File: src/rtl/fifo_wr_ctrl.sv
// Write-side pointer and flag controller for an asynchronous FIFO (write clock domain).
// Define FIFO_WR_OVF_DETECT_EN to build the sticky overflow register behind W_OVF.
module fifo_wr_ctrl #(
    parameter int ADDR_WIDTH   = 3,
    parameter int AFULL_MARGIN = 2
) (
    input  logic                  CLK,
    input  logic                  RST,
    input  logic                  W_INC,
    input  logic [ADDR_WIDTH:0]   RD_PTR_SYNC,
    output logic [ADDR_WIDTH-1:0] W_ADDR,
    output logic                  W_CLK_EN,
    output logic [ADDR_WIDTH:0]   WR_PTR_GRAY,
    output logic                  W_FULL,
    output logic                  W_AFULL,
    output logic [ADDR_WIDTH:0]   W_LEVEL,
    output logic                  W_OVF
);

    localparam int         A      = ADDR_WIDTH;
    localparam logic [A:0] DEPTH  = {1'b1, {A{1'b0}}};
    localparam logic [A:0] MARGIN = (A+1)'(AFULL_MARGIN);

    logic [A:0] wbin;
    logic [A:0] wbin_next;
    logic [A:0] wgray_next;
    logic [A:0] rbin;
    logic [A:0] level_next;
    logic [A:0] free_next;
    logic       full_next;
    logic       afull_next;

    assign W_CLK_EN = W_INC & ~W_FULL;
    assign W_ADDR   = wbin[A-1:0];

    // Flags are computed from the next-state pointer so they land on the same edge as the write.
    always_comb begin
        wbin_next  = wbin + (A+1)'(W_CLK_EN);
        wgray_next = wbin_next ^ (wbin_next >> 1);
        for (int i = 0; i <= A; i++) begin
            rbin[i] = ^(RD_PTR_SYNC >> i);
        end
        level_next = wbin_next - rbin;
        free_next  = DEPTH - level_next;
        full_next  = (wgray_next == {~RD_PTR_SYNC[A:A-1], RD_PTR_SYNC[A-2:0]});
        afull_next = (free_next <= MARGIN);
    end

    // NOTE: sequential state uses non-blocking assignments so every register samples pre-edge values.
    always_ff @(posedge CLK or negedge RST) begin
        if (!RST) begin
            wbin        <= '0;
            WR_PTR_GRAY <= '0;
            W_FULL      <= 1'b0;
            W_AFULL     <= 1'b0;
            W_LEVEL     <= '0;
        end else begin
            wbin        <= wbin_next;
            WR_PTR_GRAY <= wgray_next;
            W_FULL      <= full_next;
            W_AFULL     <= afull_next;
            W_LEVEL     <= level_next;
        end
    end

`ifdef FIFO_WR_OVF_DETECT_EN
    logic ovf;

    always_ff @(posedge CLK or negedge RST) begin
        if (!RST) begin
            ovf <= 1'b0;
        end else if (W_INC & W_FULL) begin
            ovf <= 1'b1;
        end
    end

    assign W_OVF = ovf;
`else
    assign W_OVF = 1'b0;
`endif

endmodule

File: config.mk
export PLATFORM = ihp-sg13g2
export DESIGN_NAME = fifo_wr_ctrl
export DESIGN_NICKNAME = d
export VERILOG_FILES = /design/src/rtl/fifo_wr_ctrl.sv
export SDC_FILE = /design/constraint.sdc
export NUM_CORES = 1
export LEC_CHECK = 0
export BUFFER_PORTS_ARGS = -buffer_cell sg13g2_buf_2
export CORE_AREA = 22 22 85 88
export DETAILED_ROUTE_END_ITERATION = 16
export DIE_AREA = 0 0 107 110
export SYNTH_ARGS = -nofsm -noshare
export SYNTH_HDL_FRONTEND = slang
export SYNTH_SLANG_ARGS = --single-unit
File: constraint.sdc
create_clock -name CLK -period 1.5 [get_ports CLK]
set_input_delay 0.3 -clock CLK [delete_from_list [all_inputs] [get_ports CLK]]
set_output_delay 0.3 -clock CLK [all_outputs]
set_load 0.03 [all_outputs]
==> summary.txt, run 1 <==
Timing
  • Max-fanout violation count: 0
  • Slew margin rel.: 91.5%
  • Fin Setup TNS: 0 ps
  • Least-Margin Pin Slew: 214 ps
  • Fin crit period: 1380 ps
  • Final hold vios: 0
  • Slew Viols, Final: 0
  • Setup violators final: 0
  • Fin crit share: between 90 and 100%
  • RSZ-0062 raised after global routing: no
  • Max Freq: ~720 MHz
  • Clk_skew: roughly 1.9 ps

Status
  • Status: completed

Place
  • DP Wirelength: 1940 um
  • Routability Congestion: 0.480
  • Placed insts: 100
  • PortBufs: 20

Critical path
  • Worst Path Max Fanout: 5
  • Crit Path Class: reg -> reg
  • Critical Path End Type: flop
  • R2R cell count: 9
  • WP data required: 1550 ps
  • Worst R2R Setup Slack: ~120 ps
  • R2R Path End: W_FULL
  • Crit start category: flop
  • CP arrival: 1440 ps
  • Crit Reg-Reg Startpoint: W_FULL

Final layout
  • # diodes: 0
  • Fin nets: 117
  • FILL cells: approximately 260
  • Non-Filler Instances: about 110
  • P&R area growth vs syn: 24.9%
  • Share of cells above drive strength 1: 27.5%
  • Fin util: about two fifths

Global routing
  • Antenna violations before repair: 0
  • Vias in the first global route: 590
  • GRT Overall Usage: 2.83%
  • GRT overflow: 0
  • First-pass GRT wire length: 3660 um
  • Pin count of the biggest net entering global routing: 9

Synthesis
  • Synthesized area: roughly 0.0013 mm2
  • Yosys top cell by area: dfrbpq_1
  • Register bit total from synthesis: 13
  • Yosys warnings: 1
  • Most frequent cell after synthesis: xnor2_1
  • Top cells by area, synth: dfrbpq_1 50%, xnor2_1 17%, o21ai_1 3.6%
  • Post-Synthesis Cells: 72
  • Unique masters post-synth: 23
  • Compound-Gate Fraction of Synth Area: 8.80%
  • Sequential area share after synthesis: 49.9%
  • Simple-gate share of the synthesized area: 16.6%
  • XOR/XNOR Fraction of Synth Area: 19.3%
  • Avg Cell Area, Syn: 17.7 um2
  • Top_reg_cell synth: dfrbpq_1
  • Yosys top cell area share: 49.9%
  • Main combinational cell family by area after synthesis: XOR/XNOR gates
  • Post-synth top cells: 15 x xnor2_1, 13 x dfrbpq_1, 5 x nor2_1, 5 x o21ai_1
  • Mapped Nets: 79
  • Multiplexer share of the synthesized area: 1.42%

Worst hold path
  • Hold Path Sink: WR_PTR_GRAY[2]
  • Hold Path Depth: 1
  • Hold Path Class: reg -> reg
  • Hold Path Origin: WR_PTR_GRAY[3]

Drt
  • Metal3 wire len: about 950 um
  • WL final: 2400 um
  • Routed Antenna Nets: 0
  • WL Metal2: 1410 um
  • Via-per-instance ratio: 5.48
  • Metal4 WL post-DR: 36 um
  • DRC: 0
  • Initial DRC Count: 35
  • Top layer in use: Metal4
  • Via count: 597
  • DR pass1 iterations: 4
  • Per-cell routed wire length: ~22 um

Clocking
  • Clk slew on worst S/H paths: 70 ps
  • H-tree depth: 1
  • Clock Latency Late Sink: 170 ps
  • CTS tree: built
  • Cts bufs inserted: 3
  • Root buffer cell: buf_2
  • Clock buffer depth: 2
  • Hold buffer count at CTS: 0
  • Sink Count: 13

Floorplan
  • Die Span Y: 110 um
  • Initial Utilization: 31.6%
  • Die width: 107 um
  • Row count: 17
  • Die area: 0.0118 mm2
  • Core area: 0.00404 mm2
  • N_taps: 0
  • Num ports: 22

Pwr
  • Tot Pwr: roughly 1.9 mW
  • Power per standard cell area: approximately 1200 mW/mm2
  • Peak supply drop: 11.0 mV
  • Leak pwr: 160 nW

Flow run
  • Max Cap Viol: 0
cell usage in the layout, fill, tap and decap left out, drive strengths merged:
cell type and count:
tielo 1, nor3 1, inv 7, nand2b 3, o21ai 5, and2 1, mux2 1, nor2b 1
xor2 2, a221oi 2, buf 37, and4 2, a22oi 1, or2 2, nor4 2, a21oi 3
nand2 4, dfrbpq 13, nor2 6, xnor2 15
power by group:
part           switching, mW  internal, mW  total [mW]
combinational          0.576         0.444        1.02
sequential            0.0594         0.744       0.804
clock                 0.0660        0.0421       0.108
total                  0.701          1.23        1.93
registers in the layout, summed over array words and instances, names as in the netlist:
signal,cells
W_AFULL,1
WR_PTR_GRAY,4
W_LEVEL,4
wbin,3
W_FULL,1
routing by layer:
| layer | GRT usage [%] | vias to the layer above |
|---|---|---|
| Metal4 | 0 | 0 |
| Metal2 | 7.72 | 265 |
| Metal3 | 4.01 | 13 |
| Metal1 | - | 319 |
| Metal5 | 0 | - |
how the worst max path moves through the flow:
stage / from / to / slack [ps] / cells after the start
6_report: W_FULL / W_FULL / 120 / 9
2_1_floorplan: W_FULL / W_FULL / 3 / 8
5_1_grt: wbin[1] / W_AFULL / 1 / 8
3_5_place_dp: W_INC / W_FULL / -50 / 10
4_1_cts: W_FULL / W_FULL / 60 / 9
3_3_place_gp: W_INC / W_AFULL / -20 / 10
area by class of cell:
type                            count  area, um2  share of cell area [%]
Multi-Input combinational cell     51        593                    37.2
Clock inverter                      1       5.44                   0.341
Timing Repair Buffer               34        285                    17.9
Clock buffer                        3       27.2                    1.71
Inverter                            6       39.9                    2.50
Tie cell                            1       7.26                   0.455
Sequential cell                    13        637                    39.9
stage by stage:
stage               worst slack, ps  hold WS (ps)  area (um2)
floorplan                      3.27           367        1280
global placement              -15.3           285        1520
detailed placement            -50.9           295        1520
CTS                            56.7           316        1550
global route                   1.43           340        1590
finish                          117           313        1590
repair_timing:
action | in CTS | in global routing
setup endpoints to repair | 0 | 2
endpoints found under the hold margin | 0 | 0
resized for setup | 0 | 2
setup buffers | 0 | 5
critical path: stages (launching register included):
cell and delay [ps]:
dfrbpq_1 190, nand2b_2 160, inv_4 40, xnor2_1 170, xnor2_1 160, buf_1 110, nor4_1 120, nor2_1 60
o21ai_1 120, nor2b_2 130
logic make-up (layout without fill, tap and decap cells):
family	Yosys count	count (layout)
AOI/OAI and AO/OA	11	11
xor gates and xnor gates	17	17
buffers and inverters	7	44
DFF	13	13
muxes	1	1
other	1	1
and+or+nand+nor	22	22
Power figures use the tool's default switching activity.
==> run 2: changes to the inputs <==
--- a/config.mk
+++ b/config.mk
@@ -9,6 +9,7 @@
 export CORE_AREA = 22 22 85 88
 export DETAILED_ROUTE_END_ITERATION = 16
 export DIE_AREA = 0 0 107 110
+export PLACE_DENSITY_LB_ADDON = 0.3
 export SYNTH_ARGS = -nofsm -noshare
 export SYNTH_HDL_FRONTEND = slang
 export SYNTH_SLANG_ARGS = --single-unit
==> summary.txt, run 2 (synthesis results as in run 1) <==
Critical path
  • Critical Path End Type: flop (unchanged)
  • Crit Path Class: reg -> reg (unchanged)
  • R2R Path End: W_AFULL (was W_FULL)
  • Worst R2R Setup Slack: 140 ps (was 120 ps)
  • Worst Path Max Fanout: 6 (was 5)
  • R2R cell count: 8 (was 9)
  • Crit start category: flop (unchanged)
  • Worst Setup EP: W_AFULL (was W_FULL)
  • WP data required: 1560 ps (was 1550 ps)
  • Crit Reg-Reg Startpoint: wbin[0] (was W_FULL)
  • Start point of the critical path: wbin[0] (was W_FULL)
  • CP arrival: 1430 ps (was 1440 ps)

Floorplan
  • N_taps: 0 (unchanged)
  • Row count: 17 (unchanged)
  • Initial Utilization: 31.6% (unchanged)
  • Core area: 0.00404 mm2 (unchanged)
  • Die area: 0.0118 mm2 (unchanged)
  • Die width: 107 um (unchanged)
  • Num ports: 22 (unchanged)
  • Die Span Y: 110 um (unchanged)

Timing
  • WHS: 311 ps (was 313 ps)
  • Max-fanout violation count: 0 (unchanged)
  • Slew margin rel.: 91.4% (was 91.5%)
  • Final hold vios: 0 (unchanged)
  • Max Freq: 733 MHz (was 723 MHz)
  • Fin crit period: 1360 ps (was 1380 ps)
  • Clk_skew: 2.21 ps (was 1.88 ps)
  • Slew Viols, Final: 0 (unchanged)
  • RSZ-0062 raised after global routing: no (unchanged)
  • Setup violators final: 0 (unchanged)
  • Fin Setup TNS: 0 ps (unchanged)
  • Least-Margin Pin Slew: 215 ps (was 214 ps)
  • Fin crit share: 91.0% (was 92.2%)

Clocking
  • Sink Count: 13 (unchanged)
  • Root buffer cell: buf_2 (unchanged)
  • Clock Latency Late Sink: 170 ps (about the same)
  • Clk slew on worst S/H paths: 70 ps (about the same)
  • Cts bufs inserted: 3 (unchanged)
  • Clock buffer depth: 2 (unchanged)
  • CTS tree: built (unchanged)
  • Setup bufs post-CTS: 0 (unchanged)
  • H-tree depth: 1 (unchanged)

Drt
  • DR pass1 iterations: 4 (unchanged)
  • Routed Antenna Nets: 0 (unchanged)
  • Via-per-instance ratio: 5.35 (was 5.48)
  • Per-cell routed wire length: 22.4 um (was 22.0 um)
  • DRC: 0 (unchanged)
  • WL final: 2400 um (about the same)
  • Initial DRC Count: 25 (was 35)
  • Via count: 572 (was 597)

Global routing
  • GRT Overall Usage: 2.95% (was 2.83%)
  • Pin count of the biggest net entering global routing: 9 (unchanged)
  • First-pass GRT wire length: 3680 um (was 3660 um)
  • Vias in the first global route: 595 (was 590)
  • Antenna violations before repair: 0 (unchanged)
  • GRT overflow: 0 (unchanged)

Final layout
  • P&R area growth vs syn: 23.4% (was 24.9%)
  • Largest regs: WR_PTR_GRAY (4), W_LEVEL (4), wbin (3) (unchanged)
  • Fin nets: 115 (was 117)
  • # diodes: 0 (unchanged)
  • Design Area, Final: 0.00158 mm2 (was 0.00159 mm2)
  • Share of cells above drive strength 1: 27.1% (was 27.5%)
  • Most frequent cells in the layout: 23 x buf_2, 15 x xnor2_1, 12 x dfrbpq_1, 12 x buf_1 (was 24 x buf_2, 15 x xnor2_1, 13 x dfrbpq_1, 13 x buf_1)
  • Non-Filler Instances: 107 (was 109)
  • Commonest non-fill, non-tap cell in the layout: buf_2 (unchanged)

Place
  • Placed insts: 103 (was 100)
  • PortBufs: 20 (unchanged)
  • DP Wirelength: 2040 um (was 1940 um)
  • Area after DPL: 0.00154 mm2 (was 0.00152 mm2)
  • Routability Congestion: 0.492 (was 0.480)

Worst hold path
  • Hold Path Origin: WR_PTR_GRAY[3] (unchanged)
  • Hold Path Class: reg -> reg (unchanged)

Pwr
  • Leak pwr: 158 nW (was 160 nW)
  • Peak supply drop: 9.39 mV (was 11.0 mV)
  • Power per standard cell area: 1210 mW/mm2 (about the same)

Flow run
  • Max Cap Viol: 0 (unchanged)

Status
  • Status: completed (unchanged)
-- run 2: repair_timing --
item                       CTS  global route
setup endpoints to repair    0             3
hold buffers                 0             0
resized for setup            0             1
-- run 2: through the flow --
step / setup WS (ps) / power [mW] / util [%]
3_5_place_dp: 20.4 / 1.83 / 38.2
5_1_grt: 9.24 / 2.04 / 39.0
3_3_place_gp: 32.8 / 1.80 / 38.2
2_1_floorplan: 3.27 / 1.48 / -
6_report: 135 / 1.91 / 39.0
4_1_cts: 94.1 / 1.93 / 39.0
-- run 2: metal layers --
layer	vias up	global-route usage (%)	wire length, um
Metal2	249	8.01	1350
Metal3	4	4.20	1030
Metal5	-	0	0
Metal1	319	-	-
Metal4	0	0	15
-- run 2: layout make-up --
class                           instances  area (um2)
Tie cell                                1        7.26
Timing Repair Buffer                   32         269
Inverter                                6        39.9
Clock buffer                            3        27.2
Clock inverter                          1        5.44
Sequential cell                        13         639
Multi-Input combinational cell         51         590
Fill cell                             274        2460
-- run 2: worst min-delay path by stage --
stage | endpoint | slack, ps | cells past startpoint
6_report | WR_PTR_GRAY[2] | 310 | 1
5_1_grt | WR_PTR_GRAY[2] | 340 | 1
3_5_place_dp | WR_PTR_GRAY[2] | 300 | 1
2_1_floorplan | WR_PTR_GRAY[2] | 370 | 1
3_3_place_gp | WR_PTR_GRAY[2] | 280 | 1
4_1_cts | WR_PTR_GRAY[2] | 320 | 1
-- run 2: critical path, cell delays in order (launching register included) --
cell      delay, ps
dfrbpq_1        240
inv_1           100
nor3_2          130
xnor2_1         110
inv_2            70
a22oi_1          80
a221oi_1        210
xnor2_1         150
mux2_1          180
-- run 2: report_power, final --
part / switching, mW / internal [mW] / total [mW]
clock network: 0.0658 / 0.0421 / 0.108
registers: 0.0587 / 0.747 / 0.806
logic: 0.571 / 0.428 / 0.999
==> run 3: changes to the inputs <==
--- a/config.mk
+++ b/config.mk
@@ -9,6 +9,7 @@
 export CORE_AREA = 22 22 85 88
 export DETAILED_ROUTE_END_ITERATION = 16
 export DIE_AREA = 0 0 107 110
+export GPL_TIMING_DRIVEN = 0
 export PLACE_DENSITY_LB_ADDON = 0.3
 export SYNTH_ARGS = -nofsm -noshare
 export SYNTH_HDL_FRONTEND = slang
==> constraint.sdc (replaced) <==
create_clock -name CLK -period 1.55 [get_ports CLK]
set_input_delay 0.31 -clock CLK [delete_from_list [all_inputs] [get_ports CLK]]
set_output_delay 0.31 -clock CLK [all_outputs]
set_load 0.03 [all_outputs]
==> summary.txt, run 3 (synthesis results as in run 1) <==
Status
  • Status: completed (unchanged)

Timing
  • Max-fanout violation count: 0 (unchanged)
  • Slew margin rel.: 86.3% (was 91.4%)
  • WHS: 309 ps (was 311 ps)
  • Max Freq: 718 MHz (was 733 MHz)
  • Clk_skew: 1.07 ps (was 2.21 ps)
  • Setup violators final: 0 (unchanged)
  • Slew Viols, Final: 0 (unchanged)
  • Fin crit period: 1390 ps (was 1360 ps)
  • Fin crit share: 89.9% (was 91.0%)
  • Least-Margin Pin Slew: 343 ps (was 215 ps)
  • Final hold vios: 0 (unchanged)

Pwr
  • Leak pwr: 159 nW (was 158 nW)
  • Combinational power share: 52.8% (was 52.2%)
  • Clk network pwr share: 5.6% (was 5.7%)
  • Pint: 1.20 mW (was 1.22 mW)
  • Peak supply drop: 4.65 mV (was 9.39 mV)
  • Flop pwr share: 41.6% (was 42.1%)
  • Switching power: 655 uW (was 696 uW)
  • Power per standard cell area: 1160 mW/mm2 (was 1210 mW/mm2)
  • Sw Ratio: 35.3% (was 36.4%)

Clocking
  • Hold buffer count at CTS: 0 (unchanged)
  • H-tree depth: 1 (unchanged)
  • Clock Latency Late Sink: 170 ps (about the same)
  • Root buffer cell: buf_2 (unchanged)
  • Clock buffer depth: 2 (unchanged)
  • Clk slew on worst S/H paths: 70 ps (about the same)
  • Cts bufs inserted: 3 (unchanged)
  • Sink Count: 13 (unchanged)
  • CTS tree: built (unchanged)

Global routing
  • GRT Overall Usage: 2.80% (was 2.95%)
  • Pin count of the biggest net entering global routing: 9 (unchanged)
  • First-pass GRT wire length: 3390 um (was 3680 um)
  • GRT overflow: 0 (unchanged)
  • Antenna violations before repair: 0 (unchanged)
  • Vias in the first global route: 541 (was 595)

Floorplan
  • Initial Utilization: 31.6% (unchanged)
  • N_taps: 0 (unchanged)
  • Die area: 0.0118 mm2 (unchanged)
  • Core area: 0.00404 mm2 (unchanged)
  • Die Span Y: 110 um (unchanged)
  • Num ports: 22 (unchanged)
  • Die width: 107 um (unchanged)
  • Row count: 17 (unchanged)

Critical path
  • Max incr delay on CP: 190 ps (was 240 ps)
  • Critical Path Most Common Cell: xnor2_1 (unchanged)
  • Worst R2R Setup Slack: 160 ps (was 140 ps)
  • R2R cell count: 8 (unchanged)
  • Worst Path Max Fanout: 6 (unchanged)
  • Cell count along the critical path: 8 (unchanged)
  • CP arrival: 1460 ps (was 1430 ps)
  • Crit Path Class: reg -> reg (unchanged)
  • Critical Path End Type: flop (unchanged)
  • Worst path cell trace: nand2b_2 -> nor3_2 -> xnor2_1 -> inv_2 -> a22oi_1 -> a221oi_1 -> xnor2_1 -> mux2_1 (was inv_1 -> nor3_2 -> xnor2_1 -> inv_2 -> a22oi_1 -> a221oi_1 -> xnor2_1 -> mux2_1)
  • Crit start category: flop (unchanged)
  • WP data required: 1610 ps (was 1560 ps)
  • Crit path buffers/inverters: 1 (was 2)
  • CP delay by family, top: XOR/XNOR gates (was compound AO/OA/AOI/OAI gates)
  • Slowest CP cell: dfrbpq_1 (unchanged)

Final layout
  • Largest regs: WR_PTR_GRAY (4), W_LEVEL (4), wbin (3) (unchanged)
  • # diodes: 0 (unchanged)
  • P&R area growth vs syn: 25.4% (was 23.4%)
  • Non-Filler Instances: 110 (was 107)
  • FILL cells: 263 (was 274)
  • Share of cells above drive strength 1: 27.3% (was 27.1%)
  • Most frequent cells in the layout: 23 x buf_2, 15 x xnor2_1, 14 x buf_1 (was 23 x buf_2, 15 x xnor2_1, 12 x dfrbpq_1, 12 x buf_1)
  • Fin nets: 118 (was 115)
  • Fin util: 39.6% (was 39.0%)
  • Commonest non-fill, non-tap cell in the layout: buf_2 (unchanged)

Drt
  • DRC: 0 (unchanged)
  • Via-per-instance ratio: 5.28 (was 5.35)
  • WL final: 2280 um (was 2400 um)
  • Via count: 581 (was 572)
  • Per-cell routed wire length: 20.8 um (was 22.4 um)
  • DR pass1 iterations: 4 (unchanged)
  • Routed Antenna Nets: 0 (unchanged)
  • Initial DRC Count: 24 (was 25)

Place
  • Routability Congestion: 0.476 (was 0.492)
  • PortBufs: 20 (unchanged)
  • Placed insts: 95 (was 103)
  • DP Wirelength: 1810 um (was 2040 um)

Flow run
  • Max Cap Viol: 0 (unchanged)

Worst hold path
  • Hold Path Depth: 1 (unchanged)
  • Hold Path Class: reg -> reg (unchanged)
run 3: changes by cell type in the layout (fill, tap and decap cells not counted), sizes merged:
cell  delta
buf      +3
run 3: per-stage QoR:
stage / setup slack [ps] / area (um2) / TNS [ps] / total power, mW
global placement: -173 / 1460 / -361 / 1.66
floorplan: 24.3 / 1280 / 0 / 1.43
CTS: 32.2 / 1540 / 0 / 1.81
detailed placement: -173 / 1480 / -382 / 1.68
finish: 157 / 1600 / 0 / 1.86
global route: -10.5 / 1600 / -10.5 / 1.99
run 3: metal layers:
metal,GRT usage [%],up-vias,routed length (um)
Metal1,-,323,-
Metal2,7.35,247,1250
Metal3,4.20,11,983
Metal4,0,0,54
Metal5,0,-,0
run 3: area by class of cell:
class / count / area, um2 / share of cell area, %
multi-input cells: 51 / 590 / 36.8
flip-flops and latches: 13 / 639 / 39.9
inverters: 6 / 36.3 / 2.26
clock buffers: 3 / 27.2 / 1.70
repair buffers: 34 / 290 / 18.1
tie cells: 1 / 7.26 / 0.453
plain buffers: 1 / 7.26 / 0.453
clock inverters: 1 / 5.44 / 0.340
run 3: worst paths after layout:
kind                                 from             end
setup / recovery                   W_FULL         W_AFULL
hold / removal             WR_PTR_GRAY[3]  WR_PTR_GRAY[2]
setup reg to reg                   W_FULL         W_AFULL
hold reg to reg            WR_PTR_GRAY[3]  WR_PTR_GRAY[2]
max in group asynchronous             RST  WR_PTR_GRAY[2]
min in group asynchronous             RST      W_LEVEL[2]
run 3: repair_timing:
item | 4_1_cts | 5_1_grt
endpoints found under the hold margin | 0 | 0
resized for setup | 1 | 2
endpoints found under the setup margin | 2 | 2
setup buffers | 3 | 8
pin swaps | 3 | 5
run 3: worst reg2reg max path: cells and delay by family (launching register included):
family          cells  stage delay [ps]
xor+xnor            2              300
simple gates        2              290
compound gates      2              250
flops               1              190
mux                 1              190
buf+inv             1               70
run 3: power by group through the flow:
| stage | registers (mW) | clock network, mW | logic, mW |
|---|---|---|---|
| after global placement | 0.779 | 0 | 0.877 |
| final | 0.773 | 0.104 | 0.980 |
| after CTS | 0.771 | 0.109 | 0.929 |
| after detailed placement | 0.780 | 0 | 0.895 |
| after global routing | 0.783 | 0.119 | 1.09 |
| after floorplan | 0.933 | 0 | 0.494 |
